[config.mk]
export PLATFORM = asap7
export DESIGN_NAME = riscv_ctrl_fsm_flat
export DESIGN_NICKNAME = d
export VERILOG_FILES = /design/src/rtl/riscv_ctrl_fsm_pkg.sv /design/src/rtl/riscv_ctrl_fsm_if.sv /design/src/rtl/riscv_ctrl_fsm.sv /design/src/flat_wrapper.sv
export SDC_FILE = /design/constraint.sdc
export NUM_CORES = 1
export LEC_CHECK = 0
export BUFFER_PORTS_ARGS = -buffer_cell BUFx2_ASAP7_75t_R
export CAP_MARGIN = 20
export CORE_UTILIZATION = 40
export CORNER = BC
export CTS_BUF_LIST = BUFx4_ASAP7_75t_R
export DETAILED_ROUTE_END_ITERATION = 7
export PLACE_DENSITY = 0.69
export SETUP_SLACK_MARGIN = 30.0
export SLEW_MARGIN = 20
export SYNTH_ARGS = -nofsm -noshare
export SYNTH_HDL_FRONTEND = slang
export SYNTH_SLANG_ARGS = --single-unit
[constraint.sdc]
# times in ps, capacitances in fF
create_clock -name clk -period 533 [get_ports clk]
set_input_delay 106.6 -clock clk [delete_from_list [all_inputs] [get_ports clk]]
set_output_delay 106.6 -clock clk [all_outputs]
set_load 0.5 [all_outputs]
[src/rtl/riscv_ctrl_fsm_pkg.sv]
`default_nettype none
// +----------------------------------------------------------------------------+
// | Module      : riscv_ctrl_fsm_pkg                                           |
// | Description : Shared constants, state encoding and opcode classification   |
// |               for the multi-cycle RISC-V control sequencer.                |
// | Revision    : 1.0 - initial release                                        |
// +----------------------------------------------------------------------------+
package riscv_ctrl_fsm_pkg;

  // Major opcodes the sequencer understands
  localparam logic [6:0] c_OPC_OP     = 7'b0110011;
  localparam logic [6:0] c_OPC_OP_IMM = 7'b0010011;
  localparam logic [6:0] c_OPC_SYSTEM = 7'b1110011;

  // ADDI x0,x0,0 - instruction register contents out of reset
  localparam logic [31:0] c_NOP_INSTR = 32'h0000_0013;

  // Sequencer state encoding
  localparam int unsigned c_STATE_W = 3;
  localparam logic [c_STATE_W-1:0] c_ST_FETCH  = 3'd0;
  localparam logic [c_STATE_W-1:0] c_ST_DECODE = 3'd1;
  localparam logic [c_STATE_W-1:0] c_ST_EXEC   = 3'd2;
  localparam logic [c_STATE_W-1:0] c_ST_WB     = 3'd3;
  localparam logic [c_STATE_W-1:0] c_ST_HALT   = 3'd4;

  typedef enum logic [c_STATE_W-1:0] {
    ST_FETCH  = c_ST_FETCH,
    ST_DECODE = c_ST_DECODE,
    ST_EXEC   = c_ST_EXEC,
    ST_WB     = c_ST_WB,
    ST_HALT   = c_ST_HALT
  } ctrl_state_e;

  // Instruction field bit ranges
  localparam int unsigned c_OPC_LSB = 0;
  localparam int unsigned c_OPC_MSB = 6;
  localparam int unsigned c_RD_LSB  = 7;
  localparam int unsigned c_RD_MSB  = 11;
  localparam int unsigned c_F3_LSB  = 12;
  localparam int unsigned c_F3_MSB  = 14;
  localparam int unsigned c_RS1_LSB = 15;
  localparam int unsigned c_RS1_MSB = 19;
  localparam int unsigned c_RS2_LSB = 20;
  localparam int unsigned c_RS2_MSB = 24;
  localparam int unsigned c_F7_LSB  = 25;
  localparam int unsigned c_F7_MSB  = 31;

  // What the decode stage does with an opcode
  typedef enum logic [1:0] {
    OPC_CLS_ALU     = 2'd0,
    OPC_CLS_SYSTEM  = 2'd1,
    OPC_CLS_ILLEGAL = 2'd2
  } opc_class_e;

  function automatic opc_class_e classify_opcode(input logic [6:0] opc);
    opc_class_e cls;
    case (opc)
      c_OPC_OP, c_OPC_OP_IMM: cls = OPC_CLS_ALU;
      c_OPC_SYSTEM:           cls = OPC_CLS_SYSTEM;
      default:                cls = OPC_CLS_ILLEGAL;
    endcase
    return cls;
  endfunction

endpackage
`default_nettype wire

[src/rtl/riscv_ctrl_fsm_if.sv]
`default_nettype none
// +----------------------------------------------------------------------------+
// | Module      : riscv_ctrl_fsm_if                                            |
// | Description : Instruction-memory handshake, decoded fields and ALU /       |
// |               register-file control bundle of the control sequencer.       |
// | Revision    : 1.0 - initial release                                        |
// +----------------------------------------------------------------------------+
interface riscv_ctrl_fsm_if #(
  parameter int unsigned WIDTH = 32
);

  // Instruction memory handshake
  logic             imem_req;
  logic [WIDTH-1:0] imem_addr;
  logic             imem_valid;
  logic [31:0]      imem_rdata;

  // Program counter and decoded instruction fields
  logic [WIDTH-1:0] pc;
  logic [6:0]       opcode;
  logic [4:0]       RD;
  logic [2:0]       Funct3;
  logic [4:0]       RS1;
  logic [4:0]       RS2;
  logic [6:0]       Funct7;

  // ALU engine / register file control and core status
  logic             alu_start;
  logic             alu_done;
  logic             rf_we;
  logic             illegal;
  logic             halted;

  // The sequencer side
  modport master (
    output imem_req, imem_addr, pc, opcode, RD, Funct3, RS1, RS2, Funct7,
    output alu_start, rf_we, illegal, halted,
    input  imem_valid, imem_rdata, alu_done
  );

  // Memory / ALU / register-file side
  modport slave (
    input  imem_req, imem_addr, pc, opcode, RD, Funct3, RS1, RS2, Funct7,
    input  alu_start, rf_we, illegal, halted,
    output imem_valid, imem_rdata, alu_done
  );

endinterface
`default_nettype wire

[src/rtl/riscv_ctrl_fsm.sv]
`default_nettype none
// +----------------------------------------------------------------------------+
// | Module      : riscv_ctrl_fsm                                               |
// | Description : Multi-cycle fetch/decode/execute/writeback sequencer. Owns   |
// |               the PC, fetches over a req/valid handshake, latches the      |
// |               instruction, starts the ALU and gates the register write.    |
// | Revision    : 1.0 - initial release                                        |
// +----------------------------------------------------------------------------+
module riscv_ctrl_fsm
  import riscv_ctrl_fsm_pkg::*;
#(
  parameter int unsigned      WIDTH       = 32,
  parameter logic [WIDTH-1:0] RESET_PC    = '0,
  parameter int unsigned      ALU_TIMEOUT = 15
) (
  input  logic             clk,
  input  logic             rst_n,
  riscv_ctrl_fsm_if.master bus
);

  // The PC is kept as a word index so its two low bits are zero by construction
  localparam int unsigned          c_PCW          = WIDTH - 2;
  localparam logic [c_PCW-1:0]     c_PC_WORD_RST  = RESET_PC[WIDTH-1:2];
  localparam logic [c_PCW-1:0]     c_PC_WORD_ONE  = {{(c_PCW-1){1'b0}}, 1'b1};
  localparam logic [3:0]           c_ALU_TIMEOUT  = 4'(ALU_TIMEOUT);

  ctrl_state_e      r_state;
  ctrl_state_e      w_state_nxt;
  logic [31:0]      r_ir;
  logic [c_PCW-1:0] r_pc_word;
  logic [3:0]       r_exec_cnt;

  logic             r_imem_req;
  logic             r_alu_start;
  logic             r_rf_we;
  logic             r_illegal;
  logic             r_halted;

  logic             w_latch_ir;
  logic             w_pc_adv;
  logic             w_alu_start_nxt;
  logic             w_rf_we_nxt;
  logic             w_illegal_nxt;
  logic             w_rd_nonzero;
  opc_class_e       w_cls;

  assign w_rd_nonzero = (r_ir[c_RD_MSB:c_RD_LSB] != 5'd0);
  assign w_cls        = classify_opcode(r_ir[c_OPC_MSB:c_OPC_LSB]);

  // Next-state and next-pulse decisions; fetch is accepted only while req is up
  always_comb begin
    w_state_nxt     = r_state;
    w_latch_ir      = 1'b0;
    w_pc_adv        = 1'b0;
    w_alu_start_nxt = 1'b0;
    w_rf_we_nxt     = 1'b0;
    w_illegal_nxt   = 1'b0;
    case (r_state)
      ST_FETCH: begin
        if (r_imem_req && bus.imem_valid) begin
          w_latch_ir  = 1'b1;
          w_state_nxt = ST_DECODE;
        end
      end
      ST_DECODE: begin
        case (w_cls)
          OPC_CLS_ALU: begin
            w_alu_start_nxt = 1'b1;
            w_state_nxt     = ST_EXEC;
          end
          OPC_CLS_SYSTEM: begin
            w_state_nxt = ST_HALT;
          end
          default: begin
            w_illegal_nxt = 1'b1;
            w_pc_adv      = 1'b1;
            w_state_nxt   = ST_FETCH;
          end
        endcase
      end
      ST_EXEC: begin
        // A completion arriving on the timeout cycle still counts
        if (bus.alu_done) begin
          w_rf_we_nxt = w_rd_nonzero;
          w_state_nxt = ST_WB;
        end else if (r_exec_cnt == c_ALU_TIMEOUT) begin
          w_illegal_nxt = 1'b1;
          w_pc_adv      = 1'b1;
          w_state_nxt   = ST_FETCH;
        end
      end
      ST_WB: begin
        w_pc_adv    = 1'b1;
        w_state_nxt = ST_FETCH;
      end
      ST_HALT: begin
        w_state_nxt = ST_HALT;
      end
      default: begin
        w_state_nxt = ST_FETCH;
      end
    endcase
  end

  // Sequencer state register
  always_ff @(posedge clk or negedge rst_n) begin
    if (!rst_n) begin
      r_state <= ST_FETCH;
    end else begin
      r_state <= w_state_nxt;
    end
  end

  // Instruction register and program counter
  always_ff @(posedge clk or negedge rst_n) begin
    if (!rst_n) begin
      r_ir      <= c_NOP_INSTR;
      r_pc_word <= c_PC_WORD_RST;
    end else begin
      if (w_latch_ir) begin
        r_ir <= bus.imem_rdata;
      end
      if (w_pc_adv) begin
        r_pc_word <= r_pc_word + c_PC_WORD_ONE;
      end
    end
  end

  // Cycles spent in EXEC, restarting from zero on every entry
  always_ff @(posedge clk or negedge rst_n) begin
    if (!rst_n) begin
      r_exec_cnt <= 4'd0;
    end else if (r_state == ST_EXEC) begin
      r_exec_cnt <= r_exec_cnt + 4'd1;
    end else begin
      r_exec_cnt <= 4'd0;
    end
  end

  // Registered control outputs, all derived from the state being entered
  always_ff @(posedge clk or negedge rst_n) begin
    if (!rst_n) begin
      r_imem_req  <= 1'b0;
      r_alu_start <= 1'b0;
      r_rf_we     <= 1'b0;
      r_illegal   <= 1'b0;
      r_halted    <= 1'b0;
    end else begin
      r_imem_req  <= (w_state_nxt == ST_FETCH);
      r_alu_start <= w_alu_start_nxt;
      r_rf_we     <= w_rf_we_nxt;
      r_illegal   <= w_illegal_nxt;
      r_halted    <= (w_state_nxt == ST_HALT);
    end
  end

  assign bus.imem_req  = r_imem_req;
  assign bus.imem_addr = {r_pc_word, 2'b00};
  assign bus.pc        = {r_pc_word, 2'b00};
  assign bus.opcode    = r_ir[c_OPC_MSB:c_OPC_LSB];
  assign bus.RD        = r_ir[c_RD_MSB:c_RD_LSB];
  assign bus.Funct3    = r_ir[c_F3_MSB:c_F3_LSB];
  assign bus.RS1       = r_ir[c_RS1_MSB:c_RS1_LSB];
  assign bus.RS2       = r_ir[c_RS2_MSB:c_RS2_LSB];
  assign bus.Funct7    = r_ir[c_F7_MSB:c_F7_LSB];
  assign bus.alu_start = r_alu_start;
  assign bus.rf_we     = r_rf_we;
  assign bus.illegal   = r_illegal;
  assign bus.halted    = r_halted;

endmodule
`default_nettype wire

[src/flat_wrapper.sv]
// flat-port wrapper written by rule: the top's interface ports become plain ports
module riscv_ctrl_fsm_flat import riscv_ctrl_fsm_pkg::*;
#(
  parameter int unsigned      WIDTH       = 32,
  parameter logic [WIDTH-1:0] RESET_PC    = '0,
  parameter int unsigned      ALU_TIMEOUT = 15
)
  (clk, rst_n, bus_imem_req, bus_imem_addr, bus_pc, bus_opcode, bus_RD, bus_Funct3, bus_RS1, bus_RS2, bus_Funct7, bus_alu_start, bus_rf_we, bus_illegal, bus_halted, bus_imem_valid, bus_imem_rdata, bus_alu_done);
  riscv_ctrl_fsm_if #(.WIDTH(WIDTH)) bus_i ();
  input  logic clk;
  input  logic rst_n;
  output wire logic [$bits(bus_i.imem_req)-1:0] bus_imem_req;
  output wire logic [$bits(bus_i.imem_addr)-1:0] bus_imem_addr;
  output wire logic [$bits(bus_i.pc)-1:0] bus_pc;
  output wire logic [$bits(bus_i.opcode)-1:0] bus_opcode;
  output wire logic [$bits(bus_i.RD)-1:0] bus_RD;
  output wire logic [$bits(bus_i.Funct3)-1:0] bus_Funct3;
  output wire logic [$bits(bus_i.RS1)-1:0] bus_RS1;
  output wire logic [$bits(bus_i.RS2)-1:0] bus_RS2;
  output wire logic [$bits(bus_i.Funct7)-1:0] bus_Funct7;
  output wire logic [$bits(bus_i.alu_start)-1:0] bus_alu_start;
  output wire logic [$bits(bus_i.rf_we)-1:0] bus_rf_we;
  output wire logic [$bits(bus_i.illegal)-1:0] bus_illegal;
  output wire logic [$bits(bus_i.halted)-1:0] bus_halted;
  input wire logic [$bits(bus_i.imem_valid)-1:0] bus_imem_valid;
  input wire logic [$bits(bus_i.imem_rdata)-1:0] bus_imem_rdata;
  input wire logic [$bits(bus_i.alu_done)-1:0] bus_alu_done;
  assign bus_imem_req = bus_i.imem_req;
  assign bus_imem_addr = bus_i.imem_addr;
  assign bus_pc = bus_i.pc;
  assign bus_opcode = bus_i.opcode;
  assign bus_RD = bus_i.RD;
  assign bus_Funct3 = bus_i.Funct3;
  assign bus_RS1 = bus_i.RS1;
  assign bus_RS2 = bus_i.RS2;
  assign bus_Funct7 = bus_i.Funct7;
  assign bus_alu_start = bus_i.alu_start;
  assign bus_rf_we = bus_i.rf_we;
  assign bus_illegal = bus_i.illegal;
  assign bus_halted = bus_i.halted;
  assign bus_i.imem_valid = bus_imem_valid;
  assign bus_i.imem_rdata = bus_imem_rdata;
  assign bus_i.alu_done = bus_alu_done;
  riscv_ctrl_fsm #(.WIDTH(WIDTH), .RESET_PC(RESET_PC), .ALU_TIMEOUT(ALU_TIMEOUT)) u_core (.clk(clk), .rst_n(rst_n), .bus(bus_i));
endmodule
[asap7_excerpts/config.mk]
# Some lines of asap7/config.mk
# The design's config.mk overrides what is set with ?=.
export DONT_USE_CELLS          = *x1p*_ASAP7* *xp*_ASAP7*
export DONT_USE_CELLS          += SDF* ICG*
export MIN_ROUTING_LAYER       ?= M2
export MIN_CLK_ROUTING_LAYER   ?= M4
export MAX_ROUTING_LAYER       ?= M7
[asap7_excerpts/tech.lef]
# Some lines of asap7/lef/asap7_tech_1x_201209.lef
LAYER M2
  TYPE ROUTING ;
  DIRECTION HORIZONTAL ;
  WIDTH 0.018 ;
  PITCH 0.045 0.036 ;
END M2
LAYER M3
  TYPE ROUTING ;
  DIRECTION VERTICAL ;
  PITCH 0.036 ;
  WIDTH 0.018 ;
END M3
LAYER M4
  TYPE ROUTING ;
  DIRECTION HORIZONTAL ;
  PITCH 0.048 ;
  WIDTH 0.024 ;
END M4
LAYER M5
  TYPE ROUTING ;
  DIRECTION VERTICAL ;
  PITCH 0.048 ;
  WIDTH 0.024 ;
END M5
LAYER M6
  TYPE ROUTING ;
  DIRECTION HORIZONTAL ;
  PITCH 0.064 ;
  WIDTH 0.032 ;
END M6
LAYER M7
  TYPE ROUTING ;
  DIRECTION VERTICAL ;
  PITCH 0.064 ;
  WIDTH 0.032 ;
  TYPE ROUTING ;
  DIRECTION VERTICAL ;
END M7
# Some lines of asap7/lef/asap7sc7p5t_28_R_1x_220121a.lef
SITE asap7sc7p5t
  CLASS CORE ;
  SIZE 0.054 BY 0.270 ;
END asap7sc7p5t
[asap7_excerpts/setRC.tcl]
# Some lines of asap7/setRC.tcl
# kohm/um and fF/um, for estimates until the routed wires are extracted.
set_layer_rc -layer M2 -resistance 4.62311E-02 -capacitance 1.84542E-01
set_layer_rc -layer M3 -resistance 3.63251E-02 -capacitance 1.53955E-01
set_layer_rc -layer M4 -resistance 2.03083E-02 -capacitance 1.89434E-01
set_layer_rc -layer M5 -resistance 1.93005E-02 -capacitance 1.71593E-01
set_layer_rc -layer M6 -resistance 1.18619E-02 -capacitance 1.76146E-01
set_layer_rc -layer M7 -resistance 1.25311E-02 -capacitance 1.47030E-01
set_wire_rc -signal -resistance 3.23151E-02 -capacitance 1.73323E-01
set_wire_rc -clock -resistance 5.13971E-02 -capacitance 1.44549E-01
[asap7_excerpts/cells.lib]
/* An excerpt, not the whole library; the values are those that the flow read. Cells: for some kinds
   of gate, the type with the most total area after synthesis (run 1). Some cells of the worst setup
   path after layout (run 1) are included. Some of that path's arcs have their delay table, with
   only the index points near the path's slews and loads. Of an arc's conditions, only those that
   set its delay on the path are kept. The other tables are samples, cut to their first index
   points. All files have the units and conditions of the first. Other cells, attributes and tables
   are omitted. */
/* asap7/lib/NLDM/asap7sc7p5t_AO_RVT_FF_nldm_211120.lib.gz */
library (asap7sc7p5t_AO_RVT_FF_nldm_211120) {
  delay_model : table_lookup;
  capacitive_load_unit (1,ff);
  leakage_power_unit : "1pW";
  time_unit : "1ps";
  voltage_unit : "1V";
  nom_temperature : 0;
  nom_voltage : 0.77;
  operating_conditions (PVT_0P77V_0C) {
    process : 1;
    temperature : 0;
    voltage : 0.77;
  }
  lu_table_template (delay_template_7x7_x1) {
    variable_1 : input_net_transition;
    variable_2 : total_output_net_capacitance;
  }
  cell (AO211x2_ASAP7_75t_R) {
    area : 0.23328;
    pin (Y) {
      direction : output;
      function : "(A1 * A2) + (B) + (C)";
      max_capacitance : 92.16;
      timing () {
        related_pin : "B";
        timing_sense : positive_unate;
        timing_type : combinational;
        when : "(A1 * !A2 * !C)";
        cell_fall (delay_template_7x7_x1) {
          index_1 ("10, 20");
          index_2 ("2.88, 5.76, 11.52, 23.04");
          values ( \
            "20.5558, 24.6892, 31.9429, 45.5718", \
            "22.7499, 26.8783, 34.1288, 47.7602" \
          );
        }
      }
    }
    pin (A1) {
      direction : input;
      capacitance : 0.99904;
      rise_capacitance : 0.983469;
      fall_capacitance : 0.99904;
    }
    pin (A2) {
      direction : input;
      capacitance : 0.946684;
      rise_capacitance : 0.937693;
      fall_capacitance : 0.946684;
    }
    pin (B) {
      direction : input;
      capacitance : 0.903784;
      rise_capacitance : 0.888468;
      fall_capacitance : 0.903784;
    }
    pin (C) {
      direction : input;
      capacitance : 0.944065;
      rise_capacitance : 0.944065;
      fall_capacitance : 0.942056;
    }
  }
}
/* asap7/lib/NLDM/asap7sc7p5t_INVBUF_RVT_FF_nldm_220122.lib.gz */
library (asap7sc7p5t_INVBUF_RVT_FF_nldm_211120) {
  cell (BUFx2_ASAP7_75t_R) {
    area : 0.0729;
    leakage_power () {
      value : 86.9786;
    }
    pin (Y) {
      direction : output;
      function : "A";
      max_capacitance : 92.16;
    }
    pin (A) {
      direction : input;
      capacitance : 0.577042;
      rise_capacitance : 0.577042;
      fall_capacitance : 0.576706;
    }
  }
}
/* asap7/lib/NLDM/asap7sc7p5t_SIMPLE_RVT_FF_nldm_211120.lib.gz */
library (asap7sc7p5t_SIMPLE_RVT_FF_nldm_250407) {
  lu_table_template (delay_template_7x7) {
    variable_1 : input_net_transition;
    variable_2 : total_output_net_capacitance;
  }
  cell (NOR2x1_ASAP7_75t_R) {
    area : 0.08748;
    cell_leakage_power : 45.8729;
    leakage_power () {
      value : 45.8729;
    }
    pin (Y) {
      direction : output;
      function : "(!A * !B)";
      max_capacitance : 46.08;
    }
    pin (A) {
      direction : input;
      capacitance : 1.08944;
      rise_capacitance : 1.05275;
      fall_capacitance : 1.08944;
    }
    pin (B) {
      direction : input;
      capacitance : 1.10419;
      rise_capacitance : 1.10419;
      fall_capacitance : 1.10223;
    }
  }
  cell (OR4x1_ASAP7_75t_R) {
    area : 0.10206;
    pin (Y) {
      direction : output;
      function : "(A) + (B) + (C) + (D)";
      max_capacitance : 46.08;
      timing () {
        related_pin : "B";
        timing_sense : positive_unate;
        timing_type : combinational;
        cell_fall (delay_template_7x7) {
          index_1 ("20, 40, 80");
          index_2 ("0.72, 1.44");
          values ( \
            "26.8262, 29.6945", \
            "30.6761, 33.656", \
            "36.7553, 39.7957" \
          );
        }
      }
      timing () {
        related_pin : "C";
        timing_sense : positive_unate;
        timing_type : combinational;
        cell_fall (delay_template_7x7) {
          index_1 ("20, 40");
          index_2 ("1.44, 2.88, 5.76");
          values ( \
            "30.5369, 35.2469, 43.1719", \
            "33.6204, 38.3894, 46.3987" \
          );
        }
      }
    }
    pin (A) {
      direction : input;
      capacitance : 0.65693;
      rise_capacitance : 0.65693;
      fall_capacitance : 0.65538;
    }
    pin (B) {
      direction : input;
      capacitance : 0.613645;
      rise_capacitance : 0.602144;
      fall_capacitance : 0.613645;
    }
    pin (C) {
      direction : input;
      capacitance : 0.612334;
      rise_capacitance : 0.599666;
      fall_capacitance : 0.612334;
    }
    pin (D) {
      direction : input;
      capacitance : 0.630443;
      rise_capacitance : 0.61667;
      fall_capacitance : 0.630443;
    }
  }
  cell (OR5x1_ASAP7_75t_R) {
    area : 0.11664;
    pin (Y) {
      direction : output;
      function : "(A) + (B) + (C) + (D) + (E)";
      max_capacitance : 46.08;
      timing () {
        related_pin : "B";
        timing_sense : positive_unate;
        timing_type : combinational;
        cell_fall (delay_template_7x7) {
          index_1 ("20, 40");
          index_2 ("2.88, 5.76, 11.52");
          values ( \
            "38.9584, 47.469, 62.2066", \
            "43.0967, 51.6327, 66.4131" \
          );
        }
      }
      timing () {
        related_pin : "E";
        timing_sense : positive_unate;
        timing_type : combinational;
        cell_fall (delay_template_7x7) {
          index_1 ("20, 40, 80");
          index_2 ("1.44, 2.88");
          values ( \
            "36.968, 42.1233", \
            "39.3605, 44.5211", \
            "42.4702, 47.7857" \
          );
        }
      }
    }
    pin (A) {
      direction : input;
      capacitance : 0.56734;
      rise_capacitance : 0.56734;
      fall_capacitance : 0.565436;
    }
    pin (B) {
      direction : input;
      capacitance : 0.522478;
      rise_capacitance : 0.511084;
      fall_capacitance : 0.522478;
    }
    pin (C) {
      direction : input;
      capacitance : 0.520474;
      rise_capacitance : 0.508527;
      fall_capacitance : 0.520474;
    }
    pin (D) {
      direction : input;
      capacitance : 0.52088;
      rise_capacitance : 0.508005;
      fall_capacitance : 0.52088;
    }
    pin (E) {
      direction : input;
      capacitance : 0.561649;
      rise_capacitance : 0.547954;
      fall_capacitance : 0.561649;
    }
  }
  cell (XNOR2x1_ASAP7_75t_R) {
    area : 0.17496;
    pin (Y) {
      direction : output;
      function : "(A * B) + (!A * !B)";
      max_capacitance : 46.08;
      timing () {
        related_pin : "B";
        timing_sense : non_unate;
        timing_type : combinational;
        cell_rise (delay_template_7x7) {
          index_1 ("10, 20, 40");
          index_2 ("0.72, 1.44, 2.88");
          values ( \
            "8.69749, 10.626, 14.3929", \
            "10.4827, 12.7339, 16.782", \
            "13.1471, 15.8437, 20.5617" \
          );
        }
      }
    }
    pin (A) {
      direction : input;
      capacitance : 1.68122;
      rise_capacitance : 1.63658;
      fall_capacitance : 1.68122;
    }
    pin (B) {
      direction : input;
      capacitance : 1.69924;
      rise_capacitance : 1.68495;
      fall_capacitance : 1.69924;
    }
  }
}
/* asap7/lib/NLDM/asap7sc7p5t_SEQ_RVT_FF_nldm_220123.lib */
library (asap7sc7p5t_SEQ_RVT_FF_nldm_220123) {
  lu_table_template (delay_template_7x7) {
    variable_1 : input_net_transition;
    variable_2 : total_output_net_capacitance;
  }
  power_lut_template (passive_power_template_7x1) {
    variable_1 : input_transition_time;
  }
  cell (DFFASRHQNx1_ASAP7_75t_R) {
    area : 0.37908;
    leakage_power () {
      value : 190.671;
    }
    pin (QN) {
      direction : output;
      function : "IQN";
      max_capacitance : 46.08;
      timing () {
        related_pin : "CLK";
        timing_sense : non_unate;
        timing_type : rising_edge;
        cell_fall (delay_template_7x7) {
          index_1 ("10, 20");
          index_2 ("2.88, 5.76");
          values ( \
            "48.2945, 57.9249", \
            "51.0991, 60.73" \
          );
        }
      }
    }
    pin (CLK) {
      direction : input;
      capacitance : 0.503152;
      rise_capacitance : 0.503152;
      fall_capacitance : 0.502958;
      internal_power () {
        when : "(!D * !RESETN * !SETN * !QN)";
        rise_power (passive_power_template_7x1) {
          index_1 ("5, 10");
          values ( \
            "0.3345, 0.32966" \
          );
        }
      }
    }
    pin (D) {
      direction : input;
      capacitance : 0.623429;
      rise_capacitance : 0.623429;
      fall_capacitance : 0.620511;
    }
    pin (RESETN) {
      direction : input;
      capacitance : 0.802909;
      rise_capacitance : 0.802909;
      fall_capacitance : 0.800303;
    }
    pin (SETN) {
      direction : input;
      capacitance : 1.16446;
      rise_capacitance : 1.16211;
      fall_capacitance : 1.16446;
    }
    ff (IQN,IQNN) {
      clear : "!SETN";
      clocked_on : "CLK";
      next_state : "!D";
      preset : "!RESETN";
    }
  }
}
# == Word level (Yosys, flattened, before mapping) ==
# Index checks and enable logic that the tools add are counted.
# Widths: inputs -> output; s select.
# word_totals
ff_bits,74
inputBits,36
out_inout_bits,101
wordCells,46
# op_classes
n_addsub,2
eq_ne,10
mux,18
n_reduce_logical,7
# op_table
cell,n
$add 30x1->30 const B,1
$pmux 3 s4,1
$mux 1,9
$mux 3,3
$eq 7x5->1 const B,1
$eq 7x6->1 const B,1
$eq 7x7->1 const B,1
$eq 3x2->1 const B,2
$eq 3x3->1 const B,2
$logic_not 3->1,2
$pmux 3 s2,1
$reduce_bool 5->1,1
$add 4x1->4 const B,1
$eq 4x4->1 const B,1
$mux 4,1
$pmux 2 s2,1
$reduce_or 2->1,2
$eq 3x1->1 const B,1
$pmux 1 s3,1
$eq 2x1->1 const B,1
$logic_not 2->1,1
$pmux 1 s2,1
$logic_and 1x1->1,1

# == Longest topological paths before layout ==
# Gate-level depths: netlist (run 1).
# logic_depth
ltp_word,7
depth_mapped,7
depth_no_buf,6

# == Least setup slack after synthesis (run 1) ==
# Ideal clock, no wire load.
# synth_path
path_kind,input to register
start,input bus_alu_done
end,register u_core.r_pc_word[18]
setup_ps,14.7
arrival_time_ps,249.2
required_ps,518.3
slack_ps,269.2
cell_stages,6
n_path_buf,1
path_cell_list,OR3x1 -> AO21x1 -> AO21x1 -> BUFx2 -> OR5x1 -> XNOR2x2
# synth_via
elab_chain_cells,2
# synth_rtl
item,line,text
"start, declared",flat_wrapper.sv:27,input wire logic [$bits(bus_i.alu_done)-1:0] bus_alu_done;
$mux 1,riscv_ctrl_fsm.sv:83,if (bus.alu_done) begin
$pmux 1 s3,riscv_ctrl_fsm.sv:58,case (r_state)
"end signal, assigned",riscv_ctrl_fsm.sv:118,r_pc_word <= c_PC_WORD_RST;
"end signal, assigned",riscv_ctrl_fsm.sv:124,r_pc_word <= r_pc_word + c_PC_WORD_ONE;
"end, declared",riscv_ctrl_fsm.sv:30,logic [c_PCW-1:0] r_pc_word;
# Every way passes these cells.
# A chain may end at the register's enable or synchronous reset.

# == Final worst setup path (run 1) ==
# layout_path
start,register u_core.r_pc_word[1]
end,register u_core.r_pc_word[29]
# layout_via
elab_chain_cells,1
# layout_rtl
item,line
$add 30x1->30,riscv_ctrl_fsm.sv:124
# Every way passes these cells.

# == Cells and area after synthesis (run 1), for the excerpt's cell types ==
# synth_cells_by_type
cell,n,area_um2
DFFASRHQNx1,73,27.673
NOR2x1,36,3.149
BUFx2,42,3.062
OR4x1,14,1.429
XNOR2x1,6,1.050
OR5x1,7,0.816
AO211x2,2,0.467
types not in the excerpt (22),175,14.230
total,355,51.876

# == Slew, load and delay along the final worst setup path (run 1) ==
# Loads are pin plus wire capacitance. Wire resistance can move a delay away from a plain table lookup.
# layout_launch
path_kind,register to register
launch_clock_arrival_ps,45.9
# layout_path_arcs
cell,pins,edges,input_wire_delay_ps,in_slew_ps,output_load_fF,cell_delay_ps
DFFASRHQNx1,CLK to QN,rise to fall,0.0,18.1,5.18,57.9
OR5x1,B to Y,fall to fall,0.7,39.9,5.78,51.4
OR4x1,C to Y,fall to fall,0.7,38.2,2.65,37.2
OR4x1,B to Y,fall to fall,0.3,20.6,1.06,28.3
AO211x2,B to Y,fall to fall,0.1,11.7,8.53,27.2
OR5x1,E to Y,fall to fall,2.7,28.8,1.75,39.1
XNOR2x1,B to Y,fall to rise,0.1,17.4,0.67,9.9
# layout_capture
arrival_time_ps,301.3
required_ps,566.3
slack_ps,265.0

==> results_dict.tcl, run 1 <==
set metrics [dict create \
    whs_ps 43.3 \
    root_buffer "BUFx4" \
    required_ps 566 \
    gr-total-overflow 0 \
    antenna_cells 0 \
    timing.rr.start "u_core.r_pc_word[1]" \
    start_util_pct 41.3 \
    numPortBuffers 132 \
    reg2reg_depth 6 \
    htree_levels 3 \
    die_w_um 13.4 \
    peakVddDrop_mv 2.54 \
    startpoint_type "flip-flop" \
    rows 41 \
    area.growth.synth_to_final_pct 28.2 \
    setup_viol 0 \
    final_common_cell "BUFx2" \
    ys.warnings.count 1 \
    cts_tree "built" \
    post-cts-setup-buffers 0 \
    hold_class "reg -> reg" \
    clockPowerShare_pct 16.4 \
    placedCellCount 601 \
    p_sw_share_pct 35.6 \
    slew_violations 0 \
    clk_pin_slew_worst_paths_ps 18 \
    comb_power_share_pct 40.3 \
    post-route-drc-count 0 \
    fin_crit_sh_pct 50.3 \
    dpl.hpwl_um 753 \
    via_per_inst 5.58 \
    synth-seq-area-share_pct 53.3 \
    drt-pass1-iter-count 4 \
    multi_input_comb_area_um2 18.0 \
    finalInstanceArea_um2 66.5 \
    first_iter_violations 78 \
    min_period_ps 268 \
    internal_power_w 0.000498 \
    hold_start "u_core.r_pc_word[29]" \
    gp_congestion 0.551 \
    postSynthRegisterBits 73 \
    status "completed" \
    synthCells 355 \
    power_density_nw_per_um2 11600 \
    cts_resized 0 \
    reg2reg_to "u_core.r_pc_word[29]" \
    grt_max_degree 74 \
    num_vias 3455 \
    tns_ps 0 \
    nNetsFinal 568 \
    fp.dieArea_um2 179 \
    postLayoutCoreUtil_pct 53.0 \
    critPathMaxFanout 9 \
    whs_path_depth 2 \
    path_class "reg -> reg" \
    fill_cells 667 \
    clock_latency_ps 47 \
    netSwitchingPower_w 0.000275 \
    avgRoutedWirePerCell_um 1.58 \
    worst_pin_slew_ps 241 \
    grt_setup_unrepaired "false" \
    die_height_um 13.4 \
    worstSetupEndpointType "flip-flop" \
    skew_ps 3.01 \
    postRouteWirelength_um 981 \
    detail-route-antenna-nets 0 \
    ioPinCount 137 \
    synth_area_per_cell_um2 0.146 \
    cts_hold_buf 0 \
    grt_pass1_vias 3416 \
    yosysUniqueCellTypes 29 \
    final_cell_mix "BUFx2 (132), DFFASRHQNx1 (73), TIEHIx1 (73)" \
    p_leak_nw 32.8 \
    arrival_ps 301 \
    p_seq_share_pct 43.4 \
    grt.total_usage_pct 6.98 \
    hold_viol 0 \
    relSlewSlack_pct 24.7 \
    syn_area_um2 51.9 \
    place_area_um2 64.2 \
    clock_path_buffers 2 \
    maxCapViolCount 0 \
    clock-sinks 73 \
    fmax_mhz 3730 \
    finalNonFillerCells 619 \
    regArea_um2 27.7 \
    drive_above_1_share_pct 36.5 \
    core_area_um2 126 \
    hold_end "u_core.r_pc_word[29]" \
    grt_pass1_wl_mm 1.63 \
    timing.reg2reg.setup_slack_ps 265 \
    cts_buffers 9 \
]
[layer usage]
layer  global-route usage, %  wire, um
M2                      14.7       372
M3                      12.3       420
M4                      5.15       145
M5                      2.75        43
M6                         0         0
M7                         0         0
[cell families (layout without fill, tap and decap cells)]
logic type	count (synthesis)	in the layout	synth area share, %
buffers and inverters	114	221	12.1
and+or+nand+nor	92	92	16.9
DFF	73	73	53.3
AOI/OAI and AO/OA	47	47	8.99
xor gates and xnor gates	27	27	8.52
other	2	77	0.169
[cell type report]
cell class	count	area share [%]
multi-input combinational	166	27.1
tap	82	3.59
sequential	73	41.6
clock inverter	7	1.14
timing repair buffer	134	15.4
inverter	71	4.69
clock buffer	9	1.38
tie	77	5.06
[through the flow]
stage                     power (W)  setup WS [ps]
after floorplan            0.000550            269
final                      0.000774            265
after global routing       0.000806            257
after detailed placement   0.000651            248
after CTS                  0.000777            265
after global placement     0.000648            249
[critical path, stage by stage, from the launching register on]
cell	delay [ps]
DFFASRHQNx1	58
OR5x1	51
OR4x1	37
OR4x1	28
AO211x2	27
OR5x1	39
XNOR2x1	10
[power groups by stage]
stage | sequential [W] | clock [W] | combinational, W
after floorplan | 0.000333 | 0 | 0.000218
after global placement | 0.000341 | 0 | 0.000308
after detailed placement | 0.000341 | 0 | 0.000311
after CTS | 0.000336 | 0.000129 | 0.000312
after global routing | 0.000341 | 0.000135 | 0.000331
final | 0.000335 | 0.000127 | 0.000311
[registers in the layout (all words and copies together), names as in the netlist]
| signal | flops |
|---|---|
| u_core.bus.alu_start | 1 |
| u_core.bus.imem_req | 1 |
| u_core.r_state | 2 |
| u_core.r_exec_cnt | 4 |
| u_core.bus.rf_we | 1 |
| u_core.r_ir | 32 |
| u_core.r_pc_word | 30 |
| u_core.bus.illegal | 1 |
| u_core.bus.halted | 1 |
[worst max-delay path by stage]
stage	slack (ps)	cells past startpoint	end	from
floorplan	269	6	u_core.r_pc_word[18]	bus_alu_done
global route	257	6	u_core.r_pc_word[29]	u_core.r_pc_word[1]
CTS	265	6	u_core.r_pc_word[29]	u_core.r_pc_word[1]
finish	265	6	u_core.r_pc_word[29]	u_core.r_pc_word[1]
detailed placement	248	6	u_core.r_pc_word[4]	bus_alu_done
global placement	249	6	u_core.r_pc_word[4]	bus_alu_done
[synth_stat cells]
cell type | n | area, um^2
AND2x2 | 8 | 0.700
AND3x1 | 2 | 0.175
AND4x1 | 1 | 0.102
AND5x1 | 1 | 0.117
AO211x2 | 2 | 0.467
AO21x1 | 34 | 2.97
AOI21x1 | 1 | 0.117
BUFx2 | 42 | 3.06
BUFx3 | 1 | 0.0875
DFFASRHQNx1 | 73 | 27.7
INVx1 | 70 | 3.06
INVx2 | 1 | 0.0583
NAND2x1 | 4 | 0.350
NOR2x1 | 36 | 3.15
NOR3x1 | 1 | 0.160
OA211x2 | 1 | 0.117
OA21x2 | 4 | 0.408
OAI21x1 | 5 | 0.583
OR2x2 | 3 | 0.262
OR3x1 | 10 | 0.875
OR3x4 | 3 | 0.394
OR4x1 | 14 | 1.43
OR4x2 | 2 | 0.233
OR5x1 | 7 | 0.816
TIEHIx1 | 1 | 0.0437
TIELOx1 | 1 | 0.0437
XNOR2x1 | 6 | 1.05
XNOR2x2 | 19 | 3.05
XOR2x2 | 2 | 0.321
(Power assumes the default switching activity.)
==> run 2, diff against run 1 <==
Settings changed: ABC_AREA set to 1, PLACE_DENSITY 0.69 to 0.68.
Clock period 533 ps to 270 ps, I/O delays scaled along.
==> run 2 against run 1 <==
Worst setup slack got worse by 220 ps. Cell count increased by 20%. Die area grew 17%. Clock power rose by 87%.
==> results_dict.tcl, run 2 <==
set metrics [dict create \
    post-route-drc-count 0 \
    htree_levels 3 \
    startpoint_type "flip-flop" \
    min_period_ps 225 \
    largest_registers "u_core.r_ir: 32 flops, u_core.r_pc_word: 30 flops, u_core.r_exec_cnt: 4 flops" \
    final_cell_mix "BUFx2 (132), INVx1 (91), DFFASRHQNx1 (73), TIEHIx1 (73), NOR2x1 (64)" \
    postSynthRegisterBits 73 \
    syn_area_um2 62.4 \
    setup_viol 0 \
    ioPinCount 137 \
    core_area_um2 151 \
    die_w_um 14.5 \
    num_vias 4181 \
    grt_pass1_wl_mm 1.90 \
    max_stage_delay_ps 59 \
    final_common_cell "BUFx2" \
    relSlewSlack_pct 64.3 \
    drt-pass1-iter-count 2 \
    maxCapViolCount 0 \
    reg2reg_to "u_core.r_pc_word[1]" \
    regArea_um2 27.7 \
    fmax_mhz 4450 \
    hold_start "bus_imem_rdata[4]" \
    worst_pin_slew_ps 114 \
    dpl.hpwl_um 943 \
    post-cts-setup-buffers 0 \
    peakVddDrop_mv 3.69 \
    synthCells 467 \
    clock-sinks 73 \
    p_leak_nw 37.1 \
    slew_violations 0 \
    timing.reg2reg.setup_slack_ps 45 \
    arrival_ps 258 \
    synth_top_cell_area_share_pct 44.4 \
    ys.warnings.count 1 \
    cpMaxStageDelayCell "DFFASRHQNx1" \
    hold_end "u_core.r_ir[4]" \
    tns_ps 0 \
    clock_latency_ps 47 \
    cts_buffers 9 \
    synth_area_leaders "DFFASRHQNx1 (44%), NOR2x1 (9.0%), INVx1 (6.4%), AO21x1 (5.5%), NAND2x1 (5.2%)" \
    rows 45 \
    skew_ps 3.31 \
    synth_area_per_cell_um2 0.134 \
    drive_above_1_share_pct 29.8 \
    whs_ps 17.1 \
    grt_pass1_vias 4131 \
    yosys-top-cells-count "INVx1 (91), DFFASRHQNx1 (73), NOR2x1 (64), AO21x1 (39), BUFx2 (39)" \
    die_height_um 14.5 \
    power_density_nw_per_um2 20000 \
    synth-async-reset-ratio_pct 100 \
    cts_resized 0 \
    detail-route-antenna-nets 0 \
    antenna_cells 0 \
    reg2reg_depth 10 \
    multi_input_comb_area_um2 26.7 \
    regMostFlops "u_core.r_ir" \
    whs_path_depth 2 \
    postRouteWirelength_mm 1.16 \
    clock_path_buffers 2 \
    root_buffer "BUFx4" \
    path_class "reg -> reg" \
    start_util_pct 41.3 \
    gr-total-overflow 0 \
    numPortBuffers 132 \
    timing.rr.start "u_core.bus.halted" \
    fill_cells 839 \
    clk_pin_slew_worst_paths_ps 18 \
    via_per_inst 5.64 \
    hold_class "in -> reg" \
    cts_hold_buf 0 \
    ys.flop_type "DFFASRHQNx1" \
    gp_congestion 0.549 \
    crit_chain "NAND2x2 > NOR2x2 > NAND2x2 > INVx2 > AOI21x1 > OAI21x1 > BUFx3 > NAND2x1 > INVx1 > AOI21x1" \
    yosysUniqueCellTypes 31 \
    area.growth.synth_to_final_pct 22.5 \
    grt.total_usage_pct 6.99 \
    grt_max_degree 35 \
    synth-seq-area-share_pct 44.4 \
    status "completed" \
    fp.dieArea_um2 210 \
    critPathMaxFanout 18 \
    grt_setup_unrepaired "false" \
    cts_tree "built" \
    largest_reg_flops 32 \
    avgRoutedWirePerCell_um 1.57 \
    fin_crit_sh_pct 83.2 \
    required_ps 303 \
    hold_viol 0 \
    synth_most_common_cell "INVx1" \
    first_iter_violations 82 \
    yosysTopAreaCell "DFFASRHQNx1" \
    nNetsFinal 682 \
    worstSetupEndpointType "flip-flop" \
]
## run 2: changes by cell type after synthesis, moves of 7 or more
cell	previous run	this run
XNOR2x2	19	0
NAND3x1	0	13
NOR2x2	0	8
AND3x1	2	16
NAND2x2	0	7
NOR2x1	36	64
NAND2x1	4	37
INVx1	70	91
AOI21x1	1	21
NOR3x1	1	8
OR4x1	14	0
OR3x1	10	0
## run 2: cell families after synthesis
kind of cell,count (synthesis),synth area share (%)
xor gates and xnor gates,10,2.62
AOI/OAI and AO/OA,73,11.9
other,2,0.140
and+or+nand+nor,168,28.0
buffers and inverters,141,13.0
DFF,73,44.4
## run 2: worst max-delay path by stage
| stage | cells after the start | startpoint | to | slack [ps] |
|---|---|---|---|---|
| 6_report | 10 | u_core.bus.halted | u_core.r_pc_word[1] | 45 |
| 5_1_grt | 10 | u_core.bus.halted | u_core.r_pc_word[1] | 33 |
| 4_1_cts | 10 | u_core.bus.halted | u_core.r_pc_word[1] | 46 |
| 3_5_place_dp | 10 | u_core.bus.halted | u_core.r_pc_word[1] | 49 |
| 3_3_place_gp | 10 | u_core.bus.halted | u_core.r_pc_word[1] | 53 |
| 2_1_floorplan | 8 | u_core.r_pc_word[3] | u_core.r_pc_word[25] | 72 |
## run 2: layout make-up
class | count | share of cell area (%)
Clock inverter | 7 | 0.611
Sequential cell | 73 | 36.2
Multi-Input combinational cell | 251 | 34.9
Timing Repair Buffer | 139 | 13.6
Clock buffer | 9 | 1.20
Tie cell | 77 | 4.41
Inverter | 95 | 5.55
Tap cell | 90 | 3.44
## run 2: critical path: cells and delay by family (launching register included)
family	cells	cell delay, ps
buffers and inverters	3	48
AND/OR/NAND/NOR	4	66
flip-flops	1	59
AO/OA/AOI/OAI	3	33
## run 2: stage by stage
step                total power (W)  utilization [%]  setup WS, ps  cell area, um^2  instances
floorplan                   0.00114                -          71.9             65.6        542
global placement            0.00130             49.7          52.6             75.0        725
detailed placement          0.00131             49.7          49.5             75.0        725
CTS                         0.00154             50.6          46.3             76.4        741
global route                0.00159             50.6          32.8             76.4        741
finish                      0.00153             50.6          45.3             76.4        741
## run 2: metal layers
layer,GRT usage [%],share of wire (%),wire length [um]
M4,4.09,13,155
M2,14.9,38,439
M6,0,0,0
M3,12.7,44,514
M5,2.95,4.5,52
M7,0,0,0
## run 2: power breakdown
part / internal [W] / switching [W] / total, W
combinational: 0.000320 / 0.000351 / 0.000671
clock: 0.0000903 / 0.000148 / 0.000238
sequential: 0.000511 / 0.000108 / 0.000619
==> run 3, diff against run 2 <==
Clock period 270 ps to 210 ps, I/O delays scaled along.
==> run 3 against run 2 <==
Die area is the same. Total power grew 48%. Worst setup slack lost 34 ps. Fmax grew 13%. Utilization grew 5.7 points. Largest cell class is now multi-input combinational cells.
==> results_dict.tcl, run 3 (synthesis results as in run 2) <==
set metrics [dict create \
    max_stage_delay_ps 53 \
    worst_path_most_repeated_cell "NAND2x2" \
    avgRoutedWirePerCell_um 1.64 \
    layout_setup_ws_ps 11.6 \
    root_buffer "BUFx4" \
    status "completed" \
    hold_viol 0 \
    finalInstanceArea_um2 85.0 \
    tns_ps 0 \
    largest_reg_flops 32 \
    hold_start "bus_imem_rdata[20]" \
    path_delay_family "flip-flops" \
    placedCellCount 737 \
    hold_class "in -> reg" \
    via_per_inst 5.65 \
    peakVddDrop_mv 5.60 \
    clock_latency_ps 47 \
    setup_viol 0 \
    htree_levels 3 \
    relSlewSlack_pct 79.0 \
    gr-total-overflow 0 \
    drive_above_1_share_pct 40.6 \
    slew_violations 0 \
    core_area_um2 151 \
    required_ps 242 \
    power_density_nw_per_um2 26500 \
    post-route-drc-count 0 \
    min_period_ps 198 \
    hold_end "u_core.r_ir[20]" \
    grt.total_usage_pct 7.62 \
    first_iter_violations 83 \
    critPathMaxFanout 4 \
    largest_registers "u_core.r_ir: 32 flops, u_core.r_pc_word: 30 flops, u_core.r_exec_cnt: 4 flops" \
    startpoint_type "flip-flop" \
    postRouteWirelength_mm 1.32 \
    path_class "reg -> reg" \
    crit_buf_inv 2 \
    place_area_um2 76.4 \
    antenna_cells 0 \
    reg2reg_to "u_core.r_pc_word[15]" \
    ioPinCount 137 \
    grt_max_degree 46 \
    rows 45 \
    cpMaxStageDelayCell "DFFASRHQNx1" \
    p_leak_nw 47.4 \
    detail-route-antenna-nets 0 \
    skew_ps 3.12 \
    gp_congestion 0.541 \
    fin_crit_sh_pct 94.5 \
    finalNonFillerCells 804 \
    cts_buffers 9 \
    maxCapViolCount 0 \
    grt_setup_unrepaired "true" \
    whs_path_depth 2 \
    regMostFlops "u_core.r_ir" \
    fmax_mhz 5040 \
    clk_pin_slew_worst_paths_ps 18 \
    worstSetupEndpointType "flip-flop" \
    dpl.hpwl_um 991 \
    grt_pass1_vias 4439 \
    crit_chain "NAND2x2 > NOR2x2 > NAND2x2 > INVx2 > AOI21x1 > OAI21x1 > BUFx4 > NAND2x1 > XOR2x2" \
    power.total_w 0.00226 \
    clock-sinks 73 \
    reg2reg_depth 9 \
    num_vias 4543 \
    die_w_um 14.5 \
    fp.dieArea_um2 210 \
    timing.reg2reg.setup_slack_ps 12 \
    final_common_cell "BUFx2" \
    final_cell_mix "BUFx2 (129), INVx1 (75), DFFASRHQNx1 (73), TIEHIx1 (73), NOR2x1 (60)" \
    worst_pin_slew_ps 67.0 \
    die_height_um 14.5 \
    clock_path_buffers 2 \
    drt-pass1-iter-count 4 \
    cts_tree "built" \
    nNetsFinal 746 \
    grt_pass1_wl_mm 2.09 \
    dp_slack_ps 6.53 \
    timing.rr.start "u_core.r_state[0]" \
    arrival_ps 231 \
    start_util_pct 41.3 \
    numPortBuffers 132 \
    area.growth.synth_to_final_pct 36.4 \
]
run 3: changes by cell type in the layout (fill, tap and decap cells not counted), sizes merged:
cell and change:
BUF +66, INV -3
run 3: power breakdown:
group	switching, W	total [W]	internal, W
Combinational	0.000545	0.00116	0.000612
Sequential	0.000130	0.000787	0.000657
Clock	0.000179	0.000312	0.000133
run 3: area by class of cell:
cell class / count / area [um^2]
sequential: 73 / 27.7
clock inverter: 4 / 0.277
tie: 77 / 3.37
timing repair buffer: 203 / 17.4
fill: 798 / 65.9
multi-input combinational: 251 / 28.1
inverter: 95 / 4.49
clock buffer: 11 / 1.12
tap: 90 / 2.62
run 3: worst max-delay path by stage:
stage	cells after the start	endpoint	slack, ps	start
after floorplan	10	u_core.r_pc_word[17]	13	u_core.bus.halted
after global placement	10	u_core.r_pc_word[25]	11	u_core.r_state[0]
after detailed placement	10	u_core.r_pc_word[3]	7	u_core.r_state[0]
after CTS	10	u_core.r_pc_word[3]	13	u_core.r_state[0]
after global routing	9	u_core.r_pc_word[15]	6	u_core.r_state[0]
final	9	u_core.r_pc_word[15]	12	u_core.r_state[0]
run 3: through the flow:
step / util, % / hold WS [ps]
6_report: 56.4 / 5.70
5_1_grt: 56.4 / 3.28
4_1_cts: 53.8 / 4.97
3_5_place_dp: 50.6 / 43.2
3_3_place_gp: 50.6 / 42.3
2_1_floorplan: - / 16.2
run 3: timing repair:
| action | CTS | global route |
|---|---|---|
| pin swaps | 7 | 7 |
| setup buffers | 23 | 24 |
| hold buffers | 1 | 0 |
| gates resized for setup | 22 | 28 |
| setup endpoints to repair | 49 | 101 |
| gates cloned | 1 | 3 |
| endpoints found under the hold margin | 2 | 0 |
run 3: metal layers:
metal	global-route usage, %	routed length [um]	vias up	share of wire, %
M1	-	-	1782	-
M2	15.9	470	2420	36
M3	14.7	632	280	48
M4	4.39	169	61	13
M5	2.53	44	0	3.3
M6	0	0	0	0
M7	0	0	-	0
